This design was run with modified .lib files in place of the original ASAP7 PDK's. Gate delays, capacitances and power were changed (see the excerpt below), so these are not the results of the original ASAP7. The PDK's .lef, .gds and wire RC files are unchanged.

$ cat config.mk
export PLATFORM = asap7
export DESIGN_NAME = csr_trap_sequencer
export DESIGN_NICKNAME = d
export VERILOG_FILES = /design/src/rtl/csr_trap_sequencer.sv
export SDC_FILE = /design/constraint.sdc
export NUM_CORES = 1
export LEC_CHECK = 0
export BC_NLDM_LIB_FILES = /design/modified/asap7sc7p5t_AO_RVT_FF_nldm_211120.lib /design/modified/asap7sc7p5t_INVBUF_RVT_FF_nldm_220122.lib /design/modified/asap7sc7p5t_OA_RVT_FF_nldm_211120.lib /design/modified/asap7sc7p5t_SIMPLE_RVT_FF_nldm_211120.lib /design/modified/asap7sc7p5t_SEQ_RVT_FF_nldm_220123.lib
export BUFFER_PORTS_ARGS = -buffer_cell BUFx4_ASAP7_75t_R
export CAP_MARGIN = 30
export CELL_PAD_IN_SITES_DETAIL_PLACEMENT = 1
export CELL_PAD_IN_SITES_GLOBAL_PLACEMENT = 2
export CORE_ASPECT_RATIO = 1.4
export CORE_UTILIZATION = 38
export CORNER = BC
export DETAILED_ROUTE_END_ITERATION = 12
export GPL_TIMING_DRIVEN = 0
export PLACE_DENSITY_LB_ADDON = 0.1
export SYNTH_ARGS = -nofsm -noshare
export SYNTH_HDL_FRONTEND = slang
export SYNTH_SLANG_ARGS = --single-unit
$ cat constraint.sdc
# times in ps, capacitances in fF
create_clock -name clk -period 610 [get_ports clk]
set_input_delay 30.5 -clock clk [delete_from_list [all_inputs] [get_ports clk]]
set_output_delay 30.5 -clock clk [all_outputs]
set_load 0.5 [all_outputs]
$ cat src/rtl/csr_trap_sequencer.sv
// csr_trap_sequencer: shares the CSR write port between instruction CSR writes and M-mode trap entry / MRET
// Ports: trap_req/trap_ack and mret_req/mret_ack handshakes (trap fields sampled on ack), insn_csr_* instruction
// write path with a combinational grant, mstatus_in/mtvec_in/mepc_in current CSR values, csr_we/csr_waddr/csr_wdata
// shared write port, redirect_valid/redirect_pc PC redirect strobe, busy while a sequence is in flight.
module csr_trap_sequencer #(
    parameter int XLEN        = 32,
    parameter int ALEN        = 12,
    parameter bit VECTORED_EN = 1'b1
) (
    input  logic            clk,
    input  logic            rst,
    input  logic            trap_req,
    input  logic [XLEN-1:0] trap_cause,
    input  logic [XLEN-1:0] trap_tval,
    input  logic [XLEN-1:0] trap_pc,
    output logic            trap_ack,
    input  logic            mret_req,
    output logic            mret_ack,
    input  logic            insn_csr_req,
    input  logic [ALEN-1:0] insn_csr_addr,
    input  logic [XLEN-1:0] insn_csr_wdata,
    output logic            insn_csr_gnt,
    input  logic [XLEN-1:0] mstatus_in,
    input  logic [XLEN-1:0] mtvec_in,
    input  logic [XLEN-1:0] mepc_in,
    output logic            csr_we,
    output logic [ALEN-1:0] csr_waddr,
    output logic [XLEN-1:0] csr_wdata,
    output logic            redirect_valid,
    output logic [XLEN-1:0] redirect_pc,
    output logic            busy
);
    typedef enum logic [2:0] {IDLE, T_MEPC, T_MCAUSE, T_MTVAL, T_MSTATUS, M_MSTATUS, REDIRECT} state_t;
    state_t state;
    logic [XLEN-1:0] cause, tval, mstatus, mtvec, wdata, rpc;
    logic [XLEN-1:0] base, target, trap_status, mret_status;
    logic [ALEN-1:0] waddr;
    logic we, rv, idle;

    // Reset also masks every output in the cycle it is asserted, so an abort takes effect immediately.
    assign idle = state == IDLE && !rst;
    assign trap_ack = idle && trap_req;
    assign mret_ack = idle && !trap_req && mret_req;
    assign insn_csr_gnt = idle && !trap_req && !mret_req && insn_csr_req;
    assign busy = state != IDLE && !rst;
    assign csr_we = !rst && (we || insn_csr_gnt);
    assign csr_waddr = !csr_we ? '0 : we ? waddr : insn_csr_addr;
    assign csr_wdata = !csr_we ? '0 : we ? wdata : insn_csr_wdata;
    assign redirect_valid = rv && !rst;
    assign redirect_pc = redirect_valid ? rpc : '0;

    // Vector offset wraps modulo 2^XLEN; the interrupt flag is shifted out.
    assign base = mtvec & ~XLEN'(3);
    assign target = (VECTORED_EN && mtvec[1:0] == 2'b01 && cause[XLEN-1]) ? base + (cause << 2) : base;

    always_comb begin
        trap_status = mstatus;
        trap_status[7] = mstatus[3];
        trap_status[3] = 1'b0;
        trap_status[12:11] = 2'b11;
    end

    always_comb begin
        mret_status = mstatus_in;
        mret_status[3] = mstatus_in[7];
        mret_status[7] = 1'b1;
        mret_status[12:11] = 2'b11;
    end

    // Write-port values are registered one state ahead so each state presents its own write.
    always_ff @(posedge clk) begin
        if (rst) begin
            state <= IDLE;
            cause <= '0;
            tval <= '0;
            mstatus <= '0;
            mtvec <= '0;
            we <= 1'b0;
            waddr <= '0;
            wdata <= '0;
            rv <= 1'b0;
            rpc <= '0;
        end else begin
            case (state)
                IDLE: begin
                    if (trap_req) begin
                        state <= T_MEPC;
                        cause <= trap_cause;
                        tval <= trap_tval;
                        mstatus <= mstatus_in;
                        mtvec <= mtvec_in;
                        we <= 1'b1;
                        waddr <= ALEN'(12'h341);
                        wdata <= trap_pc & ~XLEN'(3);
                    end else if (mret_req) begin
                        state <= M_MSTATUS;
                        we <= 1'b1;
                        waddr <= ALEN'(12'h300);
                        wdata <= mret_status;
                        rpc <= mepc_in & ~XLEN'(3);
                    end
                end
                T_MEPC: begin
                    state <= T_MCAUSE;
                    waddr <= ALEN'(12'h342);
                    wdata <= cause;
                end
                T_MCAUSE: begin
                    state <= T_MTVAL;
                    waddr <= ALEN'(12'h343);
                    wdata <= tval;
                end
                T_MTVAL: begin
                    state <= T_MSTATUS;
                    waddr <= ALEN'(12'h300);
                    wdata <= trap_status;
                end
                T_MSTATUS: begin
                    state <= REDIRECT;
                    we <= 1'b0;
                    waddr <= '0;
                    wdata <= '0;
                    rv <= 1'b1;
                    rpc <= target;
                end
                M_MSTATUS: begin
                    state <= REDIRECT;
                    we <= 1'b0;
                    waddr <= '0;
                    wdata <= '0;
                    rv <= 1'b1;
                end
                default: begin
                    state <= IDLE;
                    rv <= 1'b0;
                    rpc <= '0;
                end
            endcase
        end
    end
endmodule

$ cat asap7_excerpts/config.mk
# Excerpt of asap7/config.mk
# The design's config.mk overrides what is set with ?=.
export DONT_USE_CELLS          = *x1p*_ASAP7* *xp*_ASAP7*
export DONT_USE_CELLS          += SDF* ICG*
export MIN_ROUTING_LAYER       ?= M2
export MIN_CLK_ROUTING_LAYER   ?= M4
export MAX_ROUTING_LAYER       ?= M7
$ cat asap7_excerpts/tech.lef
# Excerpt of asap7/lef/asap7_tech_1x_201209.lef
LAYER M1
  TYPE ROUTING ;
  DIRECTION VERTICAL ;
  PITCH 0.036 ;
  WIDTH 0.018 ;
END M1
LAYER M2
  TYPE ROUTING ;
  DIRECTION HORIZONTAL ;
  WIDTH 0.018 ;
  PITCH 0.045 0.036 ;
END M2
LAYER M3
  TYPE ROUTING ;
  DIRECTION VERTICAL ;
  PITCH 0.036 ;
  WIDTH 0.018 ;
END M3
LAYER M4
  TYPE ROUTING ;
  DIRECTION HORIZONTAL ;
  PITCH 0.048 ;
  WIDTH 0.024 ;
END M4
LAYER M5
  TYPE ROUTING ;
  DIRECTION VERTICAL ;
  PITCH 0.048 ;
  WIDTH 0.024 ;
END M5
LAYER M6
  TYPE ROUTING ;
  DIRECTION HORIZONTAL ;
  PITCH 0.064 ;
  WIDTH 0.032 ;
END M6
LAYER M7
  TYPE ROUTING ;
  DIRECTION VERTICAL ;
  PITCH 0.064 ;
  WIDTH 0.032 ;
  TYPE ROUTING ;
  DIRECTION VERTICAL ;
END M7
# Excerpt of asap7/lef/asap7sc7p5t_28_R_1x_220121a.lef
SITE asap7sc7p5t
  CLASS CORE ;
  SIZE 0.054 BY 0.270 ;
END asap7sc7p5t
$ cat asap7_excerpts/setRC.tcl
# Excerpt of asap7/setRC.tcl
# kohm/um and fF/um, for estimates until the routed wires are extracted.
set_layer_rc -layer M2 -resistance 4.62311E-02 -capacitance 1.84542E-01
set_layer_rc -layer M3 -resistance 3.63251E-02 -capacitance 1.53955E-01
set_layer_rc -layer M4 -resistance 2.03083E-02 -capacitance 1.89434E-01
set_layer_rc -layer M5 -resistance 1.93005E-02 -capacitance 1.71593E-01
set_layer_rc -layer M6 -resistance 1.18619E-02 -capacitance 1.76146E-01
set_layer_rc -layer M7 -resistance 1.25311E-02 -capacitance 1.47030E-01
set_wire_rc -signal -resistance 3.23151E-02 -capacitance 1.73323E-01
set_wire_rc -clock -resistance 5.13971E-02 -capacitance 1.44549E-01
$ cat asap7_excerpts/modified/cells.lib
/* modified .lib (not the original values) */
/* An excerpt, not the whole library; the values are the modified ones that the flow read. It holds,
   for a selection of cell families, the type with the most total area after synthesis (run 1). It
   also covers part of the worst setup path after synthesis (run 1). Delay tables are given for some
   arcs of that path, cut to the rows and columns near its slews and loads. Where several tables fit
   an arc's edges, the slowest sets its delay; tables that set no delay on this path are left out.
   Further tables are examples, with their first few index points only. Units and nominal
   conditions, the same in each file, are given once. Other cells, attributes and tables are
   omitted. */
/* /design/modified/asap7sc7p5t_AO_RVT_FF_nldm_211120.lib (modified) */
library (asap7sc7p5t_AO_RVT_FF_nldm_211120) {
  delay_model : table_lookup;
  capacitive_load_unit (1,ff);
  leakage_power_unit : "1pW";
  time_unit : "1ps";
  voltage_unit : "1V";
  nom_voltage : 0.77;
  lu_table_template (delay_template_7x7_x1) {
    variable_1 : input_net_transition;
    variable_2 : total_output_net_capacitance;
  }
  cell (AO21x1_ASAP7_75t_R) {
    area : 0.08748;
    leakage_power () {
      value : 98.4181;
    }
    pin (Y) {
      direction : output;
      function : "(A1 * A2) + (B)";
    }
    pin (A1) {
      direction : input;
      capacitance : 0.79981;
    }
    pin (A2) {
      direction : input;
      capacitance : 0.818083;
    }
    pin (B) {
      direction : input;
      capacitance : 0.818457;
    }
  }
  cell (AO221x1_ASAP7_75t_R) {
    area : 0.1458;
    pin (Y) {
      direction : output;
      function : "(A1 * A2) + (B1 * B2) + (C)";
      timing () {
        related_pin : "B2";
        timing_sense : positive_unate;
        timing_type : combinational;
        when : "(A1 * !A2 * B1 * !C)";
        cell_rise (delay_template_7x7_x1) {
          index_1 ("5, 10, 20");
          index_2 ("0.72, 1.44");
          values ( \
            "11.7454, 13.5685", \
            "12.3609, 14.1801", \
            "13.5898, 15.3982" \
          );
        }
      }
    }
    pin (A1) {
      direction : input;
      capacitance : 0.676473;
    }
    pin (A2) {
      direction : input;
      capacitance : 0.632373;
    }
    pin (B1) {
      direction : input;
      capacitance : 0.735861;
    }
    pin (B2) {
      direction : input;
      capacitance : 0.693486;
    }
    pin (C) {
      direction : input;
      capacitance : 0.689391;
    }
  }
}
/* /design/modified/asap7sc7p5t_INVBUF_RVT_FF_nldm_220122.lib (modified) */
library (asap7sc7p5t_INVBUF_RVT_FF_nldm_211120) {
  lu_table_template (delay_template_7x7_x1) {
    variable_1 : input_net_transition;
    variable_2 : total_output_net_capacitance;
  }
  cell (BUFx2_ASAP7_75t_R) {
    area : 0.0729;
    leakage_power () {
      value : 123.51;
    }
    pin (Y) {
      direction : output;
      function : "A";
      timing () {
        related_pin : "A";
        timing_sense : positive_unate;
        timing_type : combinational;
        cell_rise (delay_template_7x7_x1) {
          index_1 ("5, 10");
          index_2 ("1.44, 2.88, 5.76");
          values ( \
            "9.23976, 10.905, 13.8578", \
            "10.35, 12.011, 14.9656" \
          );
        }
      }
    }
    pin (A) {
      direction : input;
      capacitance : 0.784777;
    }
  }
  cell (INVx1_ASAP7_75t_R) {
    area : 0.04374;
    leakage_power () {
      value : 49.9028;
    }
    pin (Y) {
      direction : output;
      function : "!A";
      timing () {
        related_pin : "A";
        timing_sense : negative_unate;
        timing_type : combinational;
        cell_fall (delay_template_7x7_x1) {
          index_1 ("40, 80");
          index_2 ("0.72, 1.44");
          values ( \
            "8.78996, 12.2357", \
            "10.9097, 15.5335" \
          );
        }
      }
    }
    pin (A) {
      direction : input;
      capacitance : 0.929854;
    }
  }
}
/* /design/modified/asap7sc7p5t_OA_RVT_FF_nldm_211120.lib (modified) */
library (asap7sc7p5t_OA_RVT_FF_nldm_211120) {
  lu_table_template (delay_template_7x7_x1) {
    variable_1 : input_net_transition;
    variable_2 : total_output_net_capacitance;
  }
  power_lut_template (power_template_7x7_x1) {
    variable_1 : input_transition_time;
    variable_2 : total_output_net_capacitance;
  }
  cell (OA211x2_ASAP7_75t_R) {
    area : 0.11664;
    leakage_power () {
      value : 153.818;
    }
    pin (Y) {
      direction : output;
      function : "(A1 * B * C) + (A2 * B * C)";
      timing () {
        related_pin : "A1";
        timing_sense : positive_unate;
        timing_type : combinational;
        cell_rise (delay_template_7x7_x1) {
          index_1 ("5, 10");
          index_2 ("1.44, 2.88");
          values ( \
            "12.9705, 14.9031", \
            "13.9217, 15.7902" \
          );
        }
      }
      internal_power () {
        related_pin : "C";
        when : "(!A1 * A2 * B)";
        rise_power (power_template_7x7_x1) {
          index_1 ("5, 10, 20");
          index_2 ("1.44, 2.88");
          values ( \
            "0.413599, 0.424412", \
            "0.409764, 0.42021", \
            "0.405003, 0.413829" \
          );
        }
      }
    }
    pin (A1) {
      direction : input;
      capacitance : 0.622341;
    }
    pin (A2) {
      direction : input;
      capacitance : 0.655982;
    }
    pin (B) {
      direction : input;
      capacitance : 0.50257;
    }
    pin (C) {
      direction : input;
      capacitance : 0.51435;
    }
  }
}
/* /design/modified/asap7sc7p5t_SIMPLE_RVT_FF_nldm_211120.lib (modified) */
library (asap7sc7p5t_SIMPLE_RVT_FF_nldm_250407) {
  lu_table_template (delay_template_7x7) {
    variable_1 : input_net_transition;
    variable_2 : total_output_net_capacitance;
  }
  power_lut_template (power_template_7x7) {
    variable_1 : input_transition_time;
    variable_2 : total_output_net_capacitance;
  }
  cell (AND2x2_ASAP7_75t_R) {
    area : 0.08748;
    cell_leakage_power : 141.654;
    leakage_power () {
      value : 141.654;
    }
    pin (Y) {
      direction : output;
      function : "(A * B)";
      timing () {
        related_pin : "B";
        timing_sense : positive_unate;
        timing_type : combinational;
        cell_rise (delay_template_7x7) {
          index_1 ("5, 10");
          index_2 ("1.44, 2.88, 5.76");
          values ( \
            "9.75024, 11.4329, 14.326", \
            "10.725, 12.4003, 15.3024" \
          );
        }
      }
    }
    pin (A) {
      direction : input;
      capacitance : 0.63339;
    }
    pin (B) {
      direction : input;
      capacitance : 0.646252;
    }
  }
  cell (MAJx2_ASAP7_75t_R) {
    area : 0.13122;
    cell_leakage_power : 166.803;
    leakage_power () {
      value : 166.803;
    }
    pin (Y) {
      direction : output;
      function : "(A * B) + (A * C) + (B * C)";
      timing () {
        related_pin : "C";
        timing_sense : positive_unate;
        timing_type : combinational;
        when : "(!A * B)";
        cell_fall (delay_template_7x7) {
          index_1 ("5, 10, 20");
          index_2 ("1.44, 2.88, 5.76");
          values ( \
            "21.8161, 24.6667, 29.3664", \
            "23.3326, 26.1806, 30.8867", \
            "26.0681, 28.91, 33.6187" \
          );
        }
      }
    }
    pin (A) {
      direction : input;
      capacitance : 0.871317;
    }
    pin (B) {
      direction : input;
      capacitance : 1.65092;
    }
    pin (C) {
      direction : input;
      capacitance : 1.42172;
    }
  }
  cell (NAND2x1_ASAP7_75t_R) {
    area : 0.08748;
    cell_leakage_power : 83.246;
    leakage_power () {
      value : 83.246;
    }
    pin (Y) {
      direction : output;
      function : "(!A) + (!B)";
      timing () {
        related_pin : "A";
        timing_sense : negative_unate;
        timing_type : combinational;
        cell_rise (delay_template_7x7) {
          index_1 ("5, 10");
          index_2 ("0.72, 1.44");
          values ( \
            "6.7468, 8.48876", \
            "8.17276, 9.92513" \
          );
        }
      }
      internal_power () {
        related_pin : "B";
        rise_power (power_template_7x7) {
          index_1 ("5, 10");
          index_2 ("0.72, 1.44");
          values ( \
            "0.414387, 0.453059", \
            "0.377946, 0.411498" \
          );
        }
      }
    }
    pin (A) {
      direction : input;
      capacitance : 1.25162;
    }
    pin (B) {
      direction : input;
      capacitance : 1.25344;
    }
  }
  cell (NOR2x1_ASAP7_75t_R) {
    area : 0.08748;
    cell_leakage_power : 50.0015;
    leakage_power () {
      value : 50.0015;
    }
    pin (Y) {
      direction : output;
      function : "(!A * !B)";
      timing () {
        related_pin : "A";
        timing_sense : negative_unate;
        timing_type : combinational;
        cell_rise (delay_template_7x7) {
          index_1 ("5, 10, 20");
          index_2 ("0.72, 1.44, 2.88");
          values ( \
            "5.21697, 6.66946, 9.51034", \
            "6.15405, 7.6529, 10.508", \
            "7.36131, 9.14835, 12.3208" \
          );
        }
      }
    }
    pin (A) {
      direction : input;
      capacitance : 1.04586;
    }
    pin (B) {
      direction : input;
      capacitance : 1.06002;
    }
  }
  cell (OR2x2_ASAP7_75t_R) {
    area : 0.08748;
    pin (Y) {
      direction : output;
      function : "(A) + (B)";
      timing () {
        related_pin : "A";
        timing_sense : positive_unate;
        timing_type : combinational;
        cell_fall (delay_template_7x7) {
          index_1 ("20, 40, 80");
          index_2 ("1.44, 2.88");
          values ( \
            "13.0267, 14.6231", \
            "15.2626, 16.9122", \
            "18.4849, 20.2233" \
          );
        }
      }
    }
    pin (A) {
      direction : input;
      capacitance : 0.729131;
    }
    pin (B) {
      direction : input;
      capacitance : 0.726493;
    }
  }
  cell (OR3x1_ASAP7_75t_R) {
    area : 0.08748;
    cell_leakage_power : 76.447;
    leakage_power () {
      value : 76.447;
    }
    pin (Y) {
      direction : output;
      function : "(A) + (B) + (C)";
    }
    pin (A) {
      direction : input;
      capacitance : 0.830193;
    }
    pin (B) {
      direction : input;
      capacitance : 0.778747;
    }
    pin (C) {
      direction : input;
      capacitance : 0.82076;
    }
  }
  cell (TIELOx1_ASAP7_75t_R) {
    area : 0.04374;
    cell_leakage_power : 1.36621;
    leakage_power () {
      value : 1.36621;
    }
    pin (L) {
      direction : output;
      function : "0";
    }
  }
  cell (XNOR2x2_ASAP7_75t_R) {
    area : 0.16038;
    pin (Y) {
      direction : output;
      function : "(A * B) + (!A * !B)";
      timing () {
        related_pin : "B";
        timing_sense : non_unate;
        timing_type : combinational;
        cell_rise (delay_template_7x7) {
          index_1 ("5, 10, 20");
          index_2 ("1.44, 2.88");
          values ( \
            "19.8748, 22.1024", \
            "21.313, 23.5338", \
            "23.8947, 26.1141" \
          );
        }
      }
    }
    pin (A) {
      direction : input;
      capacitance : 1.07142;
    }
    pin (B) {
      direction : input;
      capacitance : 1.0042;
    }
  }
  cell (XOR2x2_ASAP7_75t_R) {
    area : 0.16038;
    cell_leakage_power : 141.948;
    leakage_power () {
      value : 141.948;
    }
    pin (Y) {
      direction : output;
      function : "(A * !B) + (!A * B)";
    }
    pin (A) {
      direction : input;
      capacitance : 0.985868;
    }
    pin (B) {
      direction : input;
      capacitance : 1.07092;
    }
  }
}
/* /design/modified/asap7sc7p5t_SEQ_RVT_FF_nldm_220123.lib (modified) */
library (asap7sc7p5t_SEQ_RVT_FF_nldm_220123) {
  lu_table_template (delay_template_7x7) {
    variable_1 : input_net_transition;
    variable_2 : total_output_net_capacitance;
  }
  power_lut_template (passive_power_template_7x1) {
    variable_1 : input_transition_time;
  }
  cell (DFFHQNx1_ASAP7_75t_R) {
    area : 0.2916;
    leakage_power () {
      value : 266.735;
    }
    pin (QN) {
      direction : output;
      function : "IQN";
      timing () {
        related_pin : "CLK";
        timing_sense : non_unate;
        timing_type : rising_edge;
        cell_fall (delay_template_7x7) {
          index_1 ("5, 10, 20");
          index_2 ("5.76, 11.52");
          values ( \
            "42.3574, 54.7706", \
            "43.6414, 56.0422", \
            "45.9201, 58.3464" \
          );
        }
      }
    }
    pin (CLK) {
      direction : input;
      capacitance : 0.50113;
      internal_power () {
        when : "(!D * !QN)";
        fall_power (passive_power_template_7x1) {
          index_1 ("5, 10, 20");
          values ( \
            "1.1533, 1.14399, 1.13571" \
          );
        }
      }
    }
    pin (D) {
      direction : input;
      capacitance : 0.596496;
    }
    ff (IQN,IQNN) {
      clocked_on : "CLK";
      next_state : "!D";
    }
  }
}
(results with the modified .lib)
Use of the excerpt's cells after synthesis (run 1)
- instances and area (cell ; number ; area (µm²)):
    DFFHQNx1 ; 196 ; 57.154
    OA211x2 ; 209 ; 24.378
    NAND2x1 ; 205 ; 17.933
    AO21x1 ; 108 ; 9.448
    BUFx2 ; 119 ; 8.675
    AND2x2 ; 97 ; 8.486
    AO221x1 ; 46 ; 6.707
    XOR2x2 ; 26 ; 4.170
    NOR2x1 ; 45 ; 3.937
    INVx1 ; 59 ; 2.581
    OR3x1 ; 29 ; 2.537
    OR2x2 ; 28 ; 2.449
    MAJx2 ; 17 ; 2.231
    XNOR2x2 ; 13 ; 2.085
    TIELOx1 ; 1 ; 0.044
    other types (37) ; 285 ; 35.531
    total ; 1483 ; 188.344

Cell delays on the worst setup path before layout (run 1)
OpenSTA, ideal clock, no wires.
- path type: register to register
- launch clock arrival: 0.0 ps
- arcs (cell ; pins ; edges ; slew at the input (ps) ; fanout ; load (fF) ; arc delay (ps)):
    DFFHQNx1 ; CLK->QN ; rise->fall ; 0.0 ; 6 ; 6.31 ; 42.3
    OR2x2 ; A->Y ; fall->fall ; 34.2 ; 1 ; 2.18 ; 15.5
    FAx1 ; CI->CON ; fall->rise ; 6.8 ; 2 ; 1.93 ; 22.9
    INVx1 ; A->Y ; rise->fall ; 46.1 ; 1 ; 1.42 ; 12.6
    MAJx2 ; C->Y ; fall->fall ; 15.9 ; 2 ; 1.52 ; 25.1
    OR3x1 ; B->Y ; fall->fall ; 10.9 ; 4 ; 4.61 ; 20.6
    AND2x2 ; A->Y ; fall->fall ; 17.6 ; 4 ; 3.01 ; 14.4
    XOR2x2 ; B->Y ; fall->rise ; 7.5 ; 1 ; 0.65 ; 22.6
    AND2x2 ; B->Y ; rise->rise ; 6.6 ; 1 ; 1.00 ; 9.5
    XNOR2x2 ; B->Y ; rise->rise ; 4.9 ; 1 ; 0.69 ; 18.7
    AO221x1 ; B2->Y ; rise->rise ; 7.2 ; 1 ; 0.69 ; 11.9
    AND3x1 ; B->Y ; rise->rise ; 6.7 ; 1 ; 0.60 ; 11.2
- arrival: 227.4 ps
- data required time: 597.4 ps
- slack: 370.1 ps

(results with the modified .lib)
==> results of run 1 <==
## stage by stage
step / std cells / hold WS, ps / cell area (µm²)
2_1_floorplan: 1484 / 32.0 / 188
3_3_place_gp: 1991 / 34.7 / 226
3_5_place_dp: 1991 / 35.1 / 226
4_1_cts: 2177 / 0.0297 / 245
5_1_grt: 2182 / 0.0885 / 246
6_report: 2182 / 1.61 / 246
## path summary, 6_finish.rpt
kind / start / end / slack [ps] / depth (start not counted)
worst min-delay path: mepc_in[17] / rpc[17] / 2 / 3
worst min register to register: waddr[0] / waddr[0] / 35 / 1
worst max-delay path: state[1] / csr_wdata[16] / 310 / 12
worst max register to register: cause[0] / rpc[28] / 349 / 11
## synth_stat cells, drive strengths merged, types with 30 or more instances
master    n  share of area [%]
NOR2     46                2.2
OR3      30                1.4
OA211   209                 13
AO221    47                3.6
AND3     45                2.1
NAND2   207                9.7
INV      61                1.4
XOR2     34                3.0
AO21    113                5.3
BUF     137                5.6
AND2     97                4.5
DFFHQN  196                 30
## worst register-to-register path, delay by kind of cell (launching register included)
family	cells	stage delay, ps
simple gates	5	86
buf+inv	1	14
xor+xnor	1	18
flops	1	50
fa+ha+maj	2	51
compound gates	2	35
## flip-flops by register name, indices dropped and copies added, names as in the netlist, 3 cells and up
signal and cells:
cause 32, mstatus 29, mtvec 32, rpc 30, state 3, tval 32
waddr 4, wdata 32
## power breakdown
part | total, mW | internal, mW | switching [mW]
logic | 2.25 | 1.30 | 0.943
registers | 1.51 | 1.29 | 0.222
clock network | 0.681 | 0.422 | 0.258
total | 4.44 | 3.01 | 1.42
## final cells by class
cell class              count  share of cell area (%)
repair buffers            472                    17.7
tie cells                   2                  0.0356
well taps                 194                    2.30
flip-flops and latches    196                    23.3
clock buffers              19                    2.30
inverters                  61                    1.10
multi-input cells        1088                    48.0
clock inverters            13                   0.956
plain buffers             137                    4.31
## per-layer routing
metal | part of all wire [%] | wire, µm | vias up
M1 | - | - | 6295
M2 | 34 | 2250 | 9038
M3 | 55 | 3620 | 832
M4 | 6.4 | 424 | 213
M5 | 4.5 | 295 | 2
M6 | 0.015 | 1 | 0
M7 | 0 | 0 | -
## cell families (layout without fill, tap and decap cells)
kind of cell / count (synthesis) / after routing / share of synthesized area [%]
DFF: 196 / 196 / 30.3
other: 1 / 2 / 0.0232
AOI/OAI and AO/OA: 507 / 507 / 31.8
adders and majority gates: 18 / 18 / 1.29
buffers and inverters: 198 / 702 / 7.05
and+or+nand+nor: 503 / 503 / 24.3
xor gates and xnor gates: 60 / 60 / 5.27
## repair_timing
| action | 4_1_cts | 5_1_grt |
|---|---|---|
| setup buffers | 0 | 0 |
| hold buffers | 154 | 5 |
| endpoints found under the hold margin | 139 | 5 |
==> reports/metrics.yaml, run 1 <==
outcome: "completed"
cp_num_buf_inv: 6
crit_slowest_cell: "DFFHQNx1"
dp_hpwl_um: 5340
syn-mean-instance-area_um2: 0.127
yosys_warnings: 1
drt_iter0_drc: 291
clkLatencyLatePin_ps: 52
crit_chain: "BUFx3, AND3x1, BUFx2, NAND2x1, NOR2x1, AND3x1, BUFx2, AO21x1, BUFx2, BUFx2, OA211x2, BUFx4"
fin_ws_ps: 310
fillCellCount: 3413
die_w_um: 20.8
fp-row-count: 97
finalHoldViolations: 0
globalplace.congestion: 0.588
tns_ps: 0
slowest_delay_ps: 29
multi_input_area_um2: 118
p_total_mw: 4.44
ioPinCount: 323
area_growth_pct: 30.4
timing.final.crit_share_pct: 49.2
netlist_area_um2: 188
grt_use_m3_pct: 31.4
core_area_um2: 491
maxCapViolations: 0
grt_pass1_wl_um: 9470
hold_path.class: "in2reg"
vdd_drop_max_mv: 6.31
final_cell_mix: "314 x BUFx4, 278 x BUFx2, 209 x OA211x2, 205 x NAND2x1, 196 x DFFHQNx1"
period_needed_ps: 300
drc: 0
vias_per_cell: 7.51
ctsRootBufferMaster: "BUFx8"
cpLargestDelayFamily: "buffers and inverters"
critical_path_class: "reg2out"
setup_viol: 0
drt_first_pass_iters: 7
synth_cell_types: 52
path_clk_slew_ps: 11
place.port_buffers: 313
power_per_cell_area_mw_per_mm2: 18100
n_antenna_cell: 0
grt_overflow_total: 0
utilization_pct: 50.0
die_height_um: 28.3
crit_fanout: 10
ys_ff_latch: 196
die_area_um2: 590
ys_seq_area_share_pct: 30.3
slew_viol_final: 0
cts_buffers: 17
first_global_vias: 16000
syn_inst: 1483
dr_total_vias: 16400
use_m2_pct: 25.7
synthArstFlopShare_pct: 0
grt.total_usage_pct: 13.3
startpoint_type: "register"
gr-max-usage-layer: "M3"
preCtsSetupSlack_ps: 353
wl_per_cell_um: 3.02
drtAntennaViolNets: 0
nets: 2217
grt_max_degree: 21
cp_common_cell: "BUFx2"
start_util_pct: 38.4
clock_tree.buffer_depth: 2
ys.flop_type: "DFFHQNx1"
postRouteWirelength_um: 6590
cts_sinks: 196
final-seq-area_um2: 57.2
fmaxAchievable_mhz: 3330
leakage_nw: 230
mostFrequentLayoutCell: "BUFx4"
cp.required_ps: 580
worst_clock_skew_ps: 6.02
grt_util_m4_pct: 2.92
grt_setup_unrepaired: "false"
relSlewSlack_pct: 67.6
cp.arrival_ps: 270
cts.htree.levels: 4
tightest_slew_ps: 104
tritoncts: "built"
cts_resized: 0
end_kind: "output port"
drive_gt1_share_pct: 55.1
(Power assumes the default switching activity.)
==> inputs of run 2 (changes only) <==
- CORE_UTILIZATION: 38 -> 36
- clock period: 610 -> 290 ps (I/O delays scaled with it)
(results with the modified .lib)
==> run 2 against run 1 <==
Critical path depth did not move. Non-clock buffer count rose by 282. Sequential power rose by 110%. Core utilization rose by 1.5 points. Combinational power rose by 130%. First-iteration DRC count rose by 27%. Global-route usage fell by 0.051 points. Sequential cell count did not move. Register-to-register slack got worse by 320 ps. Sequential share of layout area fell by 1.7 points. Die area rose by 5.1%. Clock-buffer cell count rose by 4. Critical path type unchanged. Highest routed layer is now M5.
==> reports/metrics.yaml, run 2 (synthesized netlist as in run 1, its figures left out) <==
postRouteWirelength_um: 6900  # +4.8%
clock_tree.buffer_depth: 2  # unchanged
instances_no_fill: 2468  # +13%
reg2reg_depth: 12  # +1
die_area_um2: 620  # +5.1%
cpLargestDelayFamily: "buffers and inverters"
grt_setup_unrepaired: "false"
placed_cell_area_um2: 226  # about the same
leakage_nw: 249  # +8.4%
slew_viol_final: 0  # unchanged
start_util_pct: 36.6  # -1.8 points
place_inst: 1995  # +0.20%
crit_fanout: 10  # unchanged
ctsRootBufferMaster: "BUFx8"
drt_iter0_drc: 369  # +27%
hold_path.class: "in2reg"
drt_first_pass_iters: 5  # -2
die_height_um: 29.1  # +2.5%
timing.final.crit_share_pct: 97.3
grt.total_usage_pct: 13.3  # -0.051 points
tightest_slew_ps: 106  # +2.22 ps
utilization_pct: 51.5  # +1.5 points
clkLatencyLatePin_ps: 53  # about the same
globalplace.congestion: 0.578  # -1.6%
wl_m3_um: 3760  # +3.8%
maxCapViolations: 0  # unchanged
n_antenna_cell: 0  # unchanged
finalHoldViolations: 0  # unchanged
slowest_delay_ps: 29  # about the same
vias_per_cell: 7.23  # -3.7%
fmaxAchievable_mhz: 3540
dp_hpwl_um: 5380  # +0.81%
grt_pass1_wl_um: 10000  # +6.1%
relSlewSlack_pct: 66.9  # -0.69 points
rrSetupSlack_ps: 24  # -324 ps
hold_slack_ps: 2.84  # +1.23 ps
end_kind: "output port"
crit_chain: "BUFx3, AND3x1, BUFx3, NAND2x2, NOR2x1, AND3x1, BUFx2, AO21x1, BUFx2, BUFx2, OA211x2, BUFx4"
p_total_mw: 9.72  # +120%
power_per_cell_area_mw_per_mm2: 36600  # +100%
preCtsSetupSlack_ps: 34.5  # -318 ps
cts_setup_buffers: 0  # unchanged
period_needed_ps: 282
final_cell_mix: "561 x BUFx2, 314 x BUFx4, 209 x OA211x2, 204 x NAND2x1, 196 x DFFHQNx1"
route.m4.wl_um: 443  # +4.5%
rr_startpoint: "cause[0]"
cts_buffers: 17  # unchanged
first_global_vias: 17300  # +8.6%
fin_ws_ps: 7.75  # -302 ps
drive_gt1_share_pct: 60.7  # +5.6 points
cts_sinks: 196  # unchanged
fillCellCount: 3749  # +9.8%
cp_common_cell: "BUFx2"
tritoncts: "built"
die_w_um: 21.3  # +2.5%
path_clk_slew_ps: 10  # about the same
hold_depth: 4  # +1
min_from: "mepc_in[25]"
cp_num_buf_inv: 6  # unchanged
m2_length_um: 2450  # +9.2%
area_growth_pct: 40.9
critical_path_class: "reg2out"
nets: 2499  # +13%
setup_viol: 0  # unchanged
ioPinCount: 323  # unchanged
fp-row-count: 99  # +2.1%
finalInstanceArea_um2: 265  # +8.1%
wl_per_cell_um: 2.80  # -7.4%
multi_input_area_um2: 118  # about the same
cp.required_ps: 276  # -304 ps
core_area_um2: 515  # +5.0%
grt_max_degree: 18  # -14%
final-seq-area_um2: 57.2  # unchanged
place.port_buffers: 313  # unchanged
holdPathEnd: "rpc[25]"
r2r_end: "rpc[20]"
cp.arrival_ps: 268  # -2 ps
worst_clock_skew_ps: 7.40  # +1.39 ps
cts.htree.levels: 4  # unchanged
startpoint_type: "register"
drtAntennaViolNets: 0  # unchanged
crit_slowest_cell: "DFFHQNx1"
drc: 0  # unchanged
mostFrequentLayoutCell: "BUFx2"
outcome: "completed"
dr_total_vias: 17800  # +8.9%
vdd_drop_max_mv: 11.5  # +82%
grt_overflow_total: 0  # unchanged
tns_ps: 0  # unchanged
-- run 2: changes by cell type in the layout (fill, tap and decap cells not counted), sizes merged --
cell / before / now
CKINVDC: 5 / 0
INV: 69 / 70
BUF: 628 / 914
-- run 2: worst max path at each step --
stage             start       endpoint  slack [ps]  cells after the start
4_1_cts        state[1]  csr_wdata[11]           2                     12
2_1_floorplan  cause[0]         rpc[8]          50                     11
3_5_place_dp   cause[0]         rpc[8]          34                     11
5_1_grt        state[1]  csr_wdata[13]           3                     12
6_report       state[1]  csr_wdata[11]           8                     12
3_3_place_gp   cause[0]         rpc[8]          36                     11
-- run 2: what timing repair did --
action	in CTS	in global routing
hold endpoints to repair	189	20
hold buffers	406	35
setup endpoints to repair	20	20
resized for setup	1	1
-- run 2: layer usage --
layer / vias up / part of all wire (%) / GRT usage (%)
M3: 846 / 54 / 31.1
M2: 9942 / 36 / 26.0
M1: 6861 / - / -
M4: 188 / 6.4 / 3.01
M5: 0 / 3.6 / 3.54
M7: - / 0 / 0
M6: 0 / 0 / 0
-- run 2: final cells by class --
| cell class | count | area share, % |
|---|---|---|
| repair buffers | 754 | 24.2 |
| tie cells | 2 | 0.0330 |
| multi-input cells | 1088 | 44.4 |
| inverters | 61 | 1.02 |
| flip-flops and latches | 196 | 21.5 |
| plain buffers | 137 | 3.99 |
| well taps | 198 | 2.18 |
| clock inverters | 9 | 0.286 |
| clock buffers | 23 | 2.36 |
-- run 2: where the power goes --
part | leakage (nW) | total [mW] | switching (mW) | internal [mW]
Clock | 9.69 | 1.44 | 0.500 | 0.938
Sequential | 56.2 | 3.18 | 0.467 | 2.71
Combinational | 184 | 5.10 | 2.05 | 3.05
-- run 2: worst register-to-register path: stages, from the launching register on --
cell	delay (ps)
DFFHQNx1	48
OR2x2	18
FAx1	25
INVx1	14
MAJx2	26
OR3x1	21
AND2x2	16
OA211x2	20
OR2x2	16
OR5x1	22
AND4x1	10
AOI221x1	8
BUFx2	11
==> inputs of run 3 (changes only) <==
- CELL_PAD_IN_SITES_DETAIL_PLACEMENT: 1 -> unset
- CELL_PAD_IN_SITES_GLOBAL_PLACEMENT: 2 -> unset
- CORE_UTILIZATION: 36 -> 49
- PLACE_DENSITY: unset -> 0.74
- PLACE_DENSITY_LB_ADDON: 0.1 -> unset
(results with the modified .lib)
==> run 3 against run 2 <==
Sequential cell count stayed put. Total power is 1.1% lower. Hold slack worse by 1.6 ps. Non-clock buffer count is 1 lower. Clock power is 3% lower. Combinational power is 1% lower. Largest cell class unchanged. Largest power group unchanged.
==> reports/metrics.yaml, run 3 (synthesized netlist as in run 1, its figures left out) <==
cp.arrival_ps: 264  # -4 ps
tightest_slew_ps: 105  # -0.632 ps
end_kind: "output port"
core_area_um2: 379  # -26%
crit_chain: "BUFx3, AND3x1, BUFx2, NAND2x2, NOR2x1, AND3x1, BUFx2, AO21x1, BUFx2, BUFx2, OA211x2, BUFx4"
place_inst: 1967  # -1.4%
finalInstanceArea_um2: 264  # -0.41%
die_area_um2: 468  # -25%
leakage_nw: 249  # -0.16%
cp_common_cell: "BUFx2"
vias_per_cell: 7.40  # +2.4%
utilization_pct: 69.7  # +18 points
place.port_buffers: 313  # unchanged
final_cell_mix: "560 x BUFx2, 314 x BUFx4, 209 x OA211x2, 204 x NAND2x1, 196 x DFFHQNx1"
n_antenna_cell: 0  # unchanged
tns_ps: 0  # unchanged
drtAntennaViolNets: 0  # unchanged
wl_per_cell_um: 2.46  # -12%
hold_path.class: "in2reg"
period_needed_ps: 278  # -3.96 ps
clkLatencyLatePin_ps: 53  # about the same
fin_ws_ps: 11.7  # +3.96 ps
drc: 0  # unchanged
cts_sinks: 196  # unchanged
ctsRootBufferMaster: "BUFx8"
cts_setup_buffers: 0  # unchanged
fillCellCount: 1974  # -47%
hold_slack_ps: 1.25  # -1.59 ps
first_global_vias: 16800  # -2.9%
dp_hpwl_um: 4660  # -13%
area_growth_pct: 40.3
vdd_drop_max_mv: 15.0  # +31%
power_per_cell_area_mw_per_mm2: 36400  # -0.71%
p_total_mw: 9.61  # -1.1%
setup_viol: 0  # unchanged
slowest_delay_ps: 29  # about the same
fp-row-count: 85  # -14%
postRouteWirelength_um: 6010  # -13%
mostFrequentLayoutCell: "BUFx2"
die_height_um: 25.2  # -13%
preCtsSetupSlack_ps: 36.9  # +2.38 ps
outcome: "completed"
start_util_pct: 49.7  # +13 points
maxCapViolations: 0  # unchanged
instances_no_fill: 2439  # -1.2%
path_clk_slew_ps: 8  # about the same
drt_iter0_drc: 428  # +16%
grt_overflow_total: 0  # unchanged
die_w_um: 18.6  # -13%
grt_setup_unrepaired: "false"
ioPinCount: 323  # unchanged
grt_pass1_wl_um: 8900  # -11%
tritoncts: "built"
slew_viol_final: 0  # unchanged
relSlewSlack_pct: 67.1  # +0.20 points
startpoint_type: "register"
drt_first_pass_iters: 4  # -1
cts.htree.levels: 4  # unchanged
critical_path_class: "reg2out"
cp.required_ps: 276  # about the same
crit_slowest_cell: "DFFHQNx1"
drive_gt1_share_pct: 60.7  # about the same
crit_fanout: 10  # unchanged
clock_tree.buffer_depth: 2  # unchanged
globalplace.congestion: 0.653  # +13%
timing.final.crit_share_pct: 96.0  # -1.4 points
cp_num_buf_inv: 6  # unchanged
nets: 2498  # -0.040%
cts_buffers: 17  # unchanged
dr_total_vias: 18000  # +1.1%
cpLargestDelayFamily: "buffers and inverters"
grt.total_usage_pct: 15.2  # +1.9 points
grt_max_degree: 19  # +1
fmaxAchievable_mhz: 3590  # +1.4%
worst_clock_skew_ps: 6.20  # -1.20 ps
placed_cell_area_um2: 225  # -0.36%
finalHoldViolations: 0  # unchanged
-- run 3: report_power, final --
| part | internal [mW] | total, mW | switching (mW) |
|---|---|---|---|
| registers | 2.71 | 3.18 | 0.466 |
| logic | 3.05 | 5.05 | 2.00 |
| clock network | 0.886 | 1.39 | 0.501 |
| total | 6.65 | 9.61 | 2.97 |
-- run 3: worst min-delay path: stages --
cell and delay, ps:
BUFx2 8, BUFx4 13, BUFx2 9, OA211x2 14
-- run 3: layout make-up --
type,count,area [µm²],share of cell area [%]
multi-input cells,1088,118,44.6
repair buffers,753,64.0,24.2
flip-flops and latches,196,57.2,21.6
plain buffers,137,10.6,4.01
clock buffers,21,5.85,2.21
well taps,170,4.96,1.88
inverters,61,2.70,1.02
clock inverters,11,0.991,0.375
tie cells,2,0.0875,0.0331
-- run 3: metal layers --
layer / up-vias / routed length (µm) / global-route usage (%)
M5: 8 / 210 / 4.08
M6: 4 / 4 / 0.0136
M1: 6866 / - / -
M4: 188 / 641 / 4.45
M2: 9707 / 1920 / 29.6
M7: - / 3 / 0.0712
M3: 1269 / 3230 / 34.8
-- run 3: final timing paths --
| path | end | startpoint | slack, ps | depth (start not counted) |
|---|---|---|---|---|
| setup / recovery | csr_wdata[23] | state[1] | 12 | 12 |
| setup reg to reg | rpc[24] | mtvec[3] | 27 | 11 |
| hold / removal | mstatus[30] | mstatus_in[30] | 1 | 4 |
| hold reg to reg | waddr[6] | waddr[6] | 35 | 1 |
-- run 3: what timing repair did --
action	in CTS	in global routing
hold buffers	402	38
gates resized for setup	0	1
setup endpoints to repair	0	12
hold endpoints to repair	177	23
